**src/rtl/logic_unit_arbiter_pkg.sv**
```systemverilog
// Shared types for the two-requester logic unit: opcode and FSM state encodings.
package logic_unit_arbiter_pkg;

  localparam int unsigned OpWidth = 2;

  typedef enum logic [OpWidth-1:0] {
    OP_AND  = 2'b00,
    OP_OR   = 2'b01,
    OP_XOR  = 2'b10,
    OP_NOTA = 2'b11
  } op_e;

  typedef enum logic [1:0] {
    IDLE = 2'b00,
    EXEC = 2'b01,
    DONE = 2'b10
  } state_e;

endpackage

```
**src/rtl/logic_op_core.sv**
```systemverilog
// Purely combinational bitwise function unit shared by both requesters.
module logic_op_core
  import logic_unit_arbiter_pkg::*;
#(
  parameter int unsigned N = 2
) (
  input  op_e          op,
  input  logic [N-1:0] a,
  input  logic [N-1:0] b,
  output logic [N-1:0] y
);

  always_comb begin
    y = '0;
    unique case (op)
      OP_AND:  y = a & b;
      OP_OR:   y = a | b;
      OP_XOR:  y = a ^ b;
      OP_NOTA: y = ~a;
      default: y = '0;
    endcase
  end

endmodule

```
**src/rtl/logic_unit_arbiter.sv**
```systemverilog
// Round-robin arbiter in front of a single logic unit: accept, execute, report,
// one operation at a time.
module logic_unit_arbiter
  import logic_unit_arbiter_pkg::*;
#(
  parameter int unsigned N = 2
) (
  input  logic               clk,
  input  logic               rst_n,
  input  logic               req0,
  input  logic               req1,
  input  logic [OpWidth-1:0] op0,
  input  logic [OpWidth-1:0] op1,
  input  logic [N-1:0]       a0,
  input  logic [N-1:0]       b0,
  input  logic [N-1:0]       a1,
  input  logic [N-1:0]       b1,
  output logic               ack0,
  output logic               ack1,
  output logic               done0,
  output logic               done1,
  output logic [N-1:0]       y,
  output logic               busy
);

  state_e       state_q, state_d;
  logic         ptr_q, ptr_d;
  logic         owner_q, owner_d;
  op_e          op_q, op_d;
  logic [N-1:0] a_q, a_d;
  logic [N-1:0] b_q, b_d;
  logic [N-1:0] y_q, y_d;
  logic [N-1:0] f_y;
  logic         winner;

  logic_op_core #(
    .N(N)
  ) u_core (
    .op(op_q),
    .a (a_q),
    .b (b_q),
    .y (f_y)
  );

  // Pointer breaks ties only; a lone request wins outright.
  always_comb begin
    if (req0 && req1) begin
      winner = ptr_q;
    end else begin
      winner = req1 && !req0;
    end
  end

  always_comb begin
    state_d = state_q;
    ptr_d   = ptr_q;
    owner_d = owner_q;
    op_d    = op_q;
    a_d     = a_q;
    b_d     = b_q;
    y_d     = y_q;
    unique case (state_q)
      IDLE: begin
        if (req0 || req1) begin
          owner_d = winner;
          ptr_d   = ~winner;
          op_d    = winner ? op_e'(op1) : op_e'(op0);
          a_d     = winner ? a1 : a0;
          b_d     = winner ? b1 : b0;
          state_d = EXEC;
        end
      end
      EXEC: begin
        y_d     = f_y;
        state_d = DONE;
      end
      DONE: begin
        state_d = IDLE;
      end
      default: begin
        state_d = IDLE;
      end
    endcase
  end

  always_ff @(posedge clk or negedge rst_n) begin
    if (!rst_n) begin
      state_q <= IDLE;
      ptr_q   <= 1'b0;
      owner_q <= 1'b0;
      op_q    <= OP_AND;
      a_q     <= '0;
      b_q     <= '0;
      y_q     <= '0;
    end else begin
      state_q <= state_d;
      ptr_q   <= ptr_d;
      owner_q <= owner_d;
      op_q    <= op_d;
      a_q     <= a_d;
      b_q     <= b_d;
      y_q     <= y_d;
    end
  end

  // Pulses decode straight from state so an asynchronous reset clears them at once.
  assign ack0  = (state_q == EXEC) && !owner_q;
  assign ack1  = (state_q == EXEC) && owner_q;
  assign done0 = (state_q == DONE) && !owner_q;
  assign done1 = (state_q == DONE) && owner_q;
  assign busy  = (state_q != IDLE);
  assign y     = y_q;

endmodule

```
**config.mk**
```make
export PLATFORM = ihp-sg13g2
export DESIGN_NAME = logic_unit_arbiter
export DESIGN_NICKNAME = d
export VERILOG_FILES = /design/src/rtl/logic_unit_arbiter_pkg.sv /design/src/rtl/logic_op_core.sv /design/src/rtl/logic_unit_arbiter.sv
export SDC_FILE = /design/constraint.sdc
export NUM_CORES = 1
export LEC_CHECK = 0
export CAP_MARGIN = 20
export CORE_AREA = 24 24 87 90
export DETAILED_ROUTE_END_ITERATION = 16
export DIE_AREA = 0 0 111 114
export DONT_BUFFER_PORTS = 1
export PLACE_DENSITY = 0.52
export SYNTH_ARGS = -nofsm -noshare
export SYNTH_HDL_FRONTEND = slang
export SYNTH_SLANG_ARGS = --single-unit
export TNS_END_PERCENT = 50
```
**constraint.sdc**
```tcl
create_clock -name clk -period 0.9 [get_ports clk]
set_input_delay 0.18 -clock clk [delete_from_list [all_inputs] [get_ports clk]]
set_output_delay 0.18 -clock clk [all_outputs]
set_load 0.01 [all_outputs]
```
# ---- Word level (Yosys, flattened, before mapping)
# Cells that the tools add are included.
dict set report word_totals {
  register_bits 12
  inputBits 16
  output_inout_bits 7
}
dict set report op_classes {
  mux 7
  bitwise 5
  eq_ne 6
  n_reduce_logical 13
}
# op count
set ops {}
lappend ops {{two-way mux 2 bit} 4}
lappend ops {{one-hot mux 2 bit (4 select lines)} 1}
lappend ops {{equality test 2 bit (second input constant)} 3}
lappend ops {{logical AND 1 bit} 6}
lappend ops {{equality test 2 x 1 -> 1 bit (second input constant)} 2}
lappend ops {{logical NOT 2 bit} 2}
lappend ops {{one-hot mux 2 bit (2 select lines)} 1}
lappend ops {{AND 2 bit} 1}
lappend ops {{logical NOT 1 bit} 2}
lappend ops {{!= test 2 bit (second input constant)} 1}
lappend ops {{NOT 2 bit} 1}
lappend ops {{bitwise OR 2 bit} 1}
lappend ops {{AND reduction 2 bit} 1}
lappend ops {{nonzero test 2 bit} 1}
lappend ops {{XOR 2 bit} 1}
lappend ops {{logical OR 1 bit} 1}
lappend ops {{two-way mux 1 bit} 1}
lappend ops {{NOT 1 bit} 1}

# ---- Longest topological paths before layout
# Gate-level depths: netlist of the first run.
dict set report logic_depth {
  word_depth 4
  depth_mapped 5
  ltp_nobuf 5
}

# ---- Cells and area by module
# Synthesis of the first run repeated with hierarchy kept, for this count alone.
dict set report hier_totals {
  hier_cells 78
  area_unflattened_um2 1233.6
}
# mod area_per_inst_um2 n_inst seq_area_each_um2 cells_each
set by_module_without_submodules {}
lappend by_module_without_submodules {logic_unit_arbiter 1117.4 1 587.9 65}
lappend by_module_without_submodules {logic_op_core 116.1 1 0.0 13}

# ---- Least setup slack after synthesis of the first run
# Ideal clock, no wire load.
dict set report synth_timing {
  path_kind {reg-to-reg}
  from {register state_q[0]}
  to {register a_q[0]}
  stages_incl_launch_ff 6
  required_time_ps 772
  setup_time_ps 128
  arrival_time_ps 583
  slack_ps 189
  period_less_slack_ps 711
  path_buffers 1
  path_cell_list {dfrbpq_1 nor2_2 and3_1 buf_8 a22oi_1 o21ai_1}
}
dict set report synth_between {
  elab_chain_cells 2
}
# element line
set synth_rtl {}
lappend synth_rtl {{from (decl)} logic_unit_arbiter.sv:26} ;# state_e state_q, state_d;
lappend synth_rtl {{from (signal assigned)} logic_unit_arbiter.sv:96} ;# state_q <= state_d;
lappend synth_rtl {{logical NOT 2 bit} logic_unit_arbiter.sv:62} ;# unique case (state_q)
lappend synth_rtl {{AND reduction 2 bit (no line)} --}
lappend synth_rtl {{to (signal assigned)} logic_unit_arbiter.sv:92} ;# a_q <= '0;
lappend synth_rtl {{to (signal assigned)} logic_unit_arbiter.sv:100} ;# a_q <= a_d;
lappend synth_rtl {{to (decl)} logic_unit_arbiter.sv:30} ;# logic [N-1:0] a_q, a_d;
# Every way passes these cells.
# A chain may end at the register's enable or synchronous reset.

# ---- Worst setup path after layout of the first run
dict set report layout_timing {
  from {register state_q[1]}
  to {output port ack0}
}
dict set report layout_between {
  elab_chain_cells 2
}
# element line
set layout_rtl {}
lappend layout_rtl {{equality test 2 x 1 -> 1 bit} logic_unit_arbiter.sv:107} ;# assign ack0 = (state_q == EXEC) && !owner_q;
lappend layout_rtl {{logical AND 1 bit} logic_unit_arbiter.sv:107}
lappend layout_rtl {{to (decl)} logic_unit_arbiter.sv:18} ;# output logic ack0,
# Every way passes these cells.

==> impl_metrics.ini, run 1 <==
[die]
initial_core_util = 0.288
rows = 16
num_tap_cells = 0
die_w_microns = 111
coreArea_sq_um = 3800
die_y_microns = 114
die_area_sq_um = 12700
io_pins = 23

[synthesis]
synth_top_area_share = 0.537
synth_compound_area_frac = 0.200
yosys.area.top_type = dfrbpq_1
yosys-mux-area-fraction = 0.0166
synth_cells = 68
synth_simple_gate_area_share = 0.149
syn_nets = 84
post_synth.cell_area_avg_sq_um = 16.1
synth_comb_area_leader = compound AO/OA/AOI/OAI gates
ys_seq_area_frac = 0.537
ys_seq_elements = 12
synth.area.top_cells = dfrbpq_1 54%, o21ai_1 9.1%, a22oi_1 6.9%, inv_1 5.5%, nand2_1 3.3%
synthXorXnorAreaFrac = 0
yosys_warnings = 1
syn-cell-area_sq_um = 1090
synth_cell_types = 19

[cts]
clock_latency_ps = 160
clock-root-buffer = buf_2
cts_tree = built
numClockSinks = 12
clkTransAtPathRegs_ps = 60
h-tree-depth = 1
ctsResizeCount = 0
cts-hold-fix-buffers = 0
clk_path_buf_depth = 2
post-cts-setup-buffers = 0
numCtsBuffers = 3

[hold_path]
hold_class = in -> async

[critical_path]
reg2reg_slack_ps = 90
arrival_ps = 650
path_class = reg -> out
cp_data_required_time_ps = 720
reg2reg_from = state_q[0]$_DFFE_PN0P_
reg2reg_depth = 4
endpoint_kind = output pin
r2r-end = b_q[0]$_DFFE_PN0P_
cp_max_fo = 5
critPathLaunchType = flop

[route]
wl_per_cell_microns = 31.5
dr_total_vias = 441
metal3_length_microns = 1040
drt_wl_total_microns = 2180
vias_per_cell = 6.39
drt_iter0_drc = 24
wl_metal4_microns = 7
drc = 0
ant_nets = 0
dr.pass1.iters = 2
wl_metal2_microns = 1130

[global_route]
groute.usage.overall = 0.0250
grt_pass1_wl_microns = 3170
grt_antenna_before_repair = 0
grt_start_max_net_pins = 13
gr-total-overflow = 0
grt_pass1_vias = 465

[job]
drv_cap = 0

[sta]
period_needed_ps = 825
setup_tns_ps = 0
skew_ps = 1.52
hold_viol = 0
worstMarginPinSlew_ps = 203
max_slew_margin = 0.919
finalMaxSlewViolations = 0
period_share = 0.917
clock.fmax_mhz = 1210
setup_viol = 0
fanout_violations = 0
rsz0062_at_grt = yes

[power]
max-vdd-ir-drop_mv = 3.06
p_per_area_nw_per_um2 = 1780
p_leak_nw = 170

[placed_design]
place.gp.congestion = 0.507
port_buffers = 0
dp_hpwl_microns = 1760

[cells_and_area]
n_fill_cell = 268
antenna_cells = 0
layout-drive-gt1-share = 0.159
syn_to_final_growth_pct = 0.663
final_net_count = 87
final_core_util = 0.290

[outcome]
status = complete, no violations
## logic make-up (layout without fill, tap and decap cells)
logic type	after synthesis	count (layout)
multiplexers	1	1
AO/OA/AOI/OAI	22	22
buffers and inverters	14	15
AND/OR/NAND/NOR	19	19
flip-flops	12	12
## synth_stat cells (all sizes together)
master / instances
nand3: 1
a22oi: 7
buf: 2
o21ai: 11
a21o: 2
inv: 12
or2: 1
dfrbpq: 12
nand2b: 1
nor2: 6
and3: 2
nand2: 5
a21oi: 2
and2: 1
nor3: 2
mux2: 1
## layer usage
metal | GRT usage | up-vias | share of wire
Metal5 | 0 | - | 0
Metal4 | 0 | 0 | 0.0032
Metal3 | 0.0438 | 2 | 0.48
Metal2 | 0.0578 | 198 | 0.52
Metal1 | - | 241 | -
## area by class of cell
class | count | area (sq um) | share of cell area
multi-input cells | 42 | 419 | 0.381
clock buffers | 3 | 27.2 | 0.0247
flip-flops and latches | 12 | 588 | 0.534
inverters | 12 | 67.1 | 0.0610
## how the worst max path moves through the flow
stage | slack (ps) | depth (start not counted) | to | startpoint
floorplan | 190 | 5 | a_q[0]$_DFFE_PN0P_ | state_q[0]$_DFFE_PN0P_
global placement | 110 | 4 | b_q[0]$_DFFE_PN0P_ | state_q[0]$_DFFE_PN0P_
detailed placement | 70 | 4 | b_q[0]$_DFFE_PN0P_ | state_q[0]$_DFFE_PN0P_
CTS | 3 | 3 | ack1 | state_q[1]$_DFFE_PN0P_
global route | -10 | 2 | done0 | state_q[1]$_DFFE_PN0P_
finish | 70 | 3 | ack0 | state_q[1]$_DFFE_PN0P_
## power breakdown
| group | total (W) | internal, W | switching, W |
|---|---|---|---|
| Clock | 0.000168 | 0.0000667 | 0.000101 |
| Sequential | 0.00122 | 0.00108 | 0.000145 |
| Combinational | 0.000568 | 0.000231 | 0.000337 |
| Total | 0.00196 | 0.00137 | 0.000584 |
## worst max-delay path, cell delays in order (launching register included)
cell and delay, ps:
dfrbpq_1 200, inv_1 80, nand2_2 110, nor2_2 100
## cells in the final DEF, fill, tap and decap left out
| cell | instances |
|---|---|
| nand3_1 | 1 |
| nor3_1 | 1 |
| o21ai_1 | 11 |
| nor2_1 | 3 |
| nand2_2 | 1 |
| mux2_1 | 1 |
| nor3_2 | 1 |
| a22oi_1 | 7 |
| a21o_1 | 2 |
| inv_2 | 1 |
| a21oi_1 | 2 |
| nand2b_1 | 1 |
| buf_2 | 3 |
| inv_1 | 11 |
| or2_1 | 1 |
| and2_1 | 1 |
| and3_2 | 2 |
| nor2_2 | 3 |
| dfrbpq_1 | 12 |
| nand2_1 | 4 |
## registers in the layout (all words and copies together) (netlist names)
name,count
ptr_q,1
a_q,2
y,2
op_q,2
owner_q,1
b_q,2
state_q,2
## through the flow
step	setup slack, ps	cell area (sq um)	cells	total power, W	hold WS (ps)
floorplan	189	1090	68	0.00168	277
global placement	112	1060	66	0.00176	284
detailed placement	73.2	1060	66	0.00178	285
CTS	3.21	1080	69	0.00195	107
global route	-13.6	1100	69	0.00211	89.5
finish	74.6	1100	69	0.00196	107
(Power assumes the default switching activity.)
==> inputs of run 2 (changes only) <==
- ABC_AREA: not set -> 1
- PLACE_DENSITY: 0.52 -> 0.54
- SLEW_MARGIN: not set -> 0
==> run 2 against run 1 <==
  * Synthesized cell count is 26% higher
  * Clock skew hardly changed
  * Total power is 8.2% higher
  * Wire length is 5.1% higher
  * Sequential share of layout area is 5.9 points lower
  * Die area stayed put
  * Sequential power hardly changed
  * Critical path depth is 1 lower
  * Synthesized area is 6.5% higher
  * Global-route usage is 0.28 points higher
  * Critical endpoint is now done0
  * Largest cell class unchanged
  * Highest routed layer unchanged
==> impl_metrics.ini, run 2 <==
[outcome]
status = complete, no violations

[sta]
finalMaxSlewViolations = 0
worstMarginPinSlew_ps = 206
setup_viol = 0
max_slew_margin = 0.918
fanout_violations = 0
skew_ps = 1.31
period_needed_ps = 833
clock.fmax_mhz = 1200
setup_tns_ps = 0
period_share = 0.925
hold_viol = 0

[power]
intPower_w = 0.00147
clock_power_share = 0.082
p_per_area_nw_per_um2 = 1700
p_sw_frac = 0.305
p_seq_frac = 0.575
p_leak_nw = 161
max-vdd-ir-drop_mv = 11.8
p_switching_w = 0.000646
power_frac_comb = 0.343

[cts]
clock-root-buffer = buf_2
clk_path_buf_depth = 2
cts_tree = built
clock_latency_ps = 160
clkTransAtPathRegs_ps = 70
h-tree-depth = 1
numClockSinks = 12
numCtsBuffers = 3

[global_route]
grt.busiest_layer = Metal2
grt_start_max_net_pins = 13
groute.usage.overall = 0.0278
grt_util_metal4 = 0
grt.metal2_usage = 0.0679
grt_antenna_before_repair = 0
grt_pass1_wl_microns = 3690
grt_pass1_vias = 561
use_metal3 = 0.0460
gr-total-overflow = 0

[cells_and_area]
syn_to_final_growth_pct = 6.70
layout-drive-gt1-share = 0.128
final_core_util = 0.327
antenna_cells = 0
final_common_cell = nand2_1
layout_common_cells = 29 x nand2_1, 12 x inv_1, 11 x dfrbpq_1
layout.cells.non_filler = 94
final_net_count = 112

[placed_design]
placed_cells = 90
port_buffers = 0
dp_hpwl_microns = 1860
place.gp.congestion = 0.509

[die]
die_area_sq_um = 12700
coreArea_sq_um = 3800
initial_core_util = 0.306
num_tap_cells = 0
rows = 16
io_pins = 23
die_y_microns = 114
die_w_microns = 111

[route]
ant_nets = 0
drt_wl_total_microns = 2290
dr.pass1.iters = 4
dr_total_vias = 515
drt_iter0_drc = 13
vias_per_cell = 5.48
wl_metal2_microns = 1230
wl_metal4_microns = 10
drc = 0
metal3_length_microns = 1050
wl_per_cell_microns = 24.3

[synthesis]
synth_cells = 86
ys_seq_elements = 12
synth_most_common_cell = nand2_1
syn-cell-area_sq_um = 1160
yosys.area.top_type = dfrbpq_1
synth_cell_types = 12
synth_top_area_share = 0.505
synthTopCellsByCount = 29 x nand2_1, 13 x inv_1, 12 x dfrbpq_1
yosys_warnings = 1
syn_nets = 102
synth_ff_type = dfrbpq_1
ys_seq_area_frac = 0.505
post_synth.cell_area_avg_sq_um = 13.5
synth.area.top_cells = dfrbpq_1 50%, nand2_1 18%, nand3_1 7.8%, inv_1 6.1%, nor2_1 3.7%

[critical_path]
cp_data_required_time_ps = 720
endpoint_kind = output pin
cp_max_fo = 3
path_class = reg -> out
reg2reg_depth = 5
arrival_ps = 650
critPathLaunchType = flop
reg2reg_slack_ps = 120
r2r-end = a_q[1]$_DFFE_PN0P_
reg2reg_from = state_q[1]$_DFFE_PN0P_

[hold_path]
hold_class = in -> async

[job]
drv_cap = 0
-- run 2: cell families (layout without fill, tap and decap cells) --
| family | Yosys count | in the layout | share of synthesized area |
|---|---|---|---|
| compound gates | 4 | 4 | 0.0374 |
| flops | 12 | 12 | 0.505 |
| buf+inv | 14 | 22 | 0.0732 |
| simple gates | 56 | 56 | 0.385 |
-- run 2: through the flow --
step                area (sq um)  power (W)  worst slack, ps  hold slack, ps
CTS                         1210    0.00210            -16.4             105
floorplan                   1160    0.00175              184             277
detailed placement          1190    0.00193             90.3             284
finish                      1240    0.00212             67.2             107
global placement            1190    0.00190              140             284
global route                1240    0.00230            -3.76            92.2
-- run 2: cell type report --
class	instances	area, sq um
Fill cell	273	2560
Sequential cell	12	590
Multi-Input combinational cell	60	506
Inverter	13	72.6
Timing Repair Buffer	6	47.2
Clock buffer	3	27.2
-- run 2: worst max-delay path by stage --
| stage | to | startpoint |
|---|---|---|
| after floorplan | a_q[0]$_DFFE_PN0P_ | state_q[0]$_DFFE_PN0P_ |
| after global placement | b_q[1]$_DFFE_PN0P_ | state_q[0]$_DFFE_PN0P_ |
| after detailed placement | a_q[1]$_DFFE_PN0P_ | state_q[0]$_DFFE_PN0P_ |
| after CTS | ack0 | state_q[0]$_DFFE_PN0P_ |
| after global routing | done0 | state_q[0]$_DFFE_PN0P_ |
| final | done0 | state_q[0]$_DFFE_PN0P_ |
-- run 2: per-layer routing --
metal   share of wire  up-vias
Metal1              -      288
Metal5              0        -
Metal3           0.46        4
Metal2           0.54      223
Metal4         0.0044        0
-- run 2: critical path: stages, from the launching register on --
cell and delay, ps:
dfrbpq_2 210, buf_1 80, nor3_1 200
-- run 2: power groups by stage --
stage	registers (W)	logic [W]	clock network [W]
2_1_floorplan	0.00120	0.000547	0
6_report	0.00122	0.000727	0.000173
3_3_place_gp	0.00123	0.000668	0
5_1_grt	0.00125	0.000857	0.000202
4_1_cts	0.00122	0.000702	0.000181
3_5_place_dp	0.00123	0.000694	0
-- run 2: repair_timing --
item	in CTS	in global routing
setup buffers	0	1
pin swaps	0	1
endpoints found under the setup margin	2	10
hold buffers	0	0
resized for setup	0	7
==> inputs of run 3 (changes only) <==
- CORE_AREA: 24 24 87 90 -> 20 20 83 86
- DIE_AREA: 0 0 111 114 -> 0 0 103 106
- TNS_END_PERCENT: 50 -> not set
==> run 3 against run 2 <==
  * Global-route usage about the same
  * Sequential cell count unchanged
  * Cell area up 0.29%
  * Sequential share of layout area about the same
  * Largest cell class unchanged
  * Largest power group unchanged
==> impl_metrics.ini, run 3 (synthesized netlist as in run 2, its figures left out) <==
[outcome]
status = complete, no violations

[cts]
clock_latency_ps = 160
clkTransAtPathRegs_ps = 70
h-tree-depth = 1
numClockSinks = 12
cts_tree = built
clock-root-buffer = buf_2
clk_path_buf_depth = 2
numCtsBuffers = 3

[cells_and_area]
layout-drive-gt1-share = 0.126
final_net_count = 113
final_common_cell = nand2_1
design_area_sq_um = 1250
multiInputGateArea_sq_um = 503
regArea_sq_um = 591
n_fill_cell = 268
antenna_cells = 0
layout_common_cells = 29 x nand2_1, 12 x inv_1, 10 x nand3_1, 10 x dfrbpq_1, 6 x buf_1
syn_to_final_growth_pct = 7.01

[die]
io_pins = 23
num_tap_cells = 0
die_y_microns = 106
die_area_sq_um = 10900
rows = 16
die_w_microns = 103
initial_core_util = 0.309
coreArea_sq_um = 3770

[global_route]
grt_start_max_net_pins = 13
grt_pass1_wl_microns = 3120
gr-total-overflow = 0
grt_antenna_before_repair = 0
groute.usage.overall = 0.0276
grt_pass1_vias = 491

[route]
dr_total_vias = 505
ant_nets = 0
wl_per_cell_microns = 22.0
vias_per_cell = 5.32
drc = 0
drt_wl_total_microns = 2090
drt_iter0_drc = 12
dr.pass1.iters = 4

[job]
drv_cap = 0

[critical_path]
critPathLaunchType = flop
cp_data_required_time_ps = 720
reg2reg_from = state_q[0]$_DFFE_PN0P_
reg2reg_depth = 5
arrival_ps = 650
path_class = reg -> out
cp_max_fo = 4
critPathLaunch = owner_q$_DFFE_PN0P_
endpoint_kind = output pin

[sta]
hold_viol = 0
max_slew_margin = 0.914
period_needed_ps = 833
skew_ps = 4.83
worstMarginPinSlew_ps = 215
finalMaxSlewViolations = 0
fanout_violations = 0
clock.fmax_mhz = 1200
rsz0062_at_grt = no
setup_viol = 0
setup_tns_ps = 0
period_share = 0.925

[placed_design]
place_area_sq_um = 1180
port_buffers = 0
place.gp.congestion = 0.500
dp_hpwl_microns = 1720

[power]
p_per_area_nw_per_um2 = 1690
intPower_w = 0.00148
p_leak_nw = 159
p_switching_w = 0.000623
clock_power_share = 0.080
max-vdd-ir-drop_mv = 8.57
p_seq_frac = 0.585
p_sw_frac = 0.296
power_frac_comb = 0.335

[hold_path]
hold_class = in -> async
run 3: metrics by stage:
| stage | hold WS, ps | setup WS [ps] | instances | utilization | power [W] |
|---|---|---|---|---|---|
| after floorplan | 277 | 184 | 86 | - | 0.00175 |
| after global placement | 284 | 108 | 89 | 0.313 | 0.00189 |
| after detailed placement | 284 | 64.8 | 89 | 0.313 | 0.00191 |
| after CTS | 102 | 7.03 | 92 | 0.322 | 0.00209 |
| after global routing | 81.3 | 0.803 | 95 | 0.330 | 0.00226 |
| final | 106 | 67.4 | 95 | 0.330 | 0.00210 |
run 3: power groups by stage:
| stage | clock [W] | combinational [W] | sequential, W |
|---|---|---|---|
| after floorplan | 0 | 0.000547 | 0.00120 |
| after global placement | 0 | 0.000648 | 0.00124 |
| after detailed placement | 0 | 0.000671 | 0.00124 |
| after CTS | 0.000177 | 0.000690 | 0.00123 |
| after global routing | 0.000197 | 0.000810 | 0.00125 |
| final | 0.000169 | 0.000705 | 0.00123 |
run 3: worst max-delay path, cell delays in order, from the launching register on:
cell,delay (ps)
dfrbpq_1,230
inv_1,70
nor3_1,190
run 3: final timing paths:
check / endpoint / slack, ps
worst min-delay path: a_q[0]$_DFFE_PN0P_ / 110
worst max register to register: op_q[1]$_DFFE_PN0P_ / 120
min in group clk: a_q[0]$_DFFE_PN0P_ / 130
worst max-delay path: done1 / 70
worst min register to register: ptr_q$_DFFE_PN0P_ / 330
max in group asynchronous: b_q[1]$_DFFE_PN0P_ / 770
run 3: per-layer routing:
layer / routed length [microns] / GRT usage / up-vias
Metal1: - / - / 290
Metal2: 1060 / 0.0639 / 211
Metal3: 1020 / 0.0484 / 4
Metal4: 11 / 0 / 0
Metal5: 0 / 0 / -
run 3: area by class of cell:
type | instances | share of cell area
inverters | 13 | 0.0582
flip-flops and latches | 12 | 0.475
clock buffers | 3 | 0.0218
multi-input cells | 60 | 0.403
repair buffers | 7 | 0.0422
run 3: timing repair:
item                       in CTS  in global routing
cloned                          0                  0
setup buffers                   0                  3
gates resized for setup         3                  4
hold buffers                    0                  0
setup endpoints to repair       2                 10
pin swaps                       0                  3
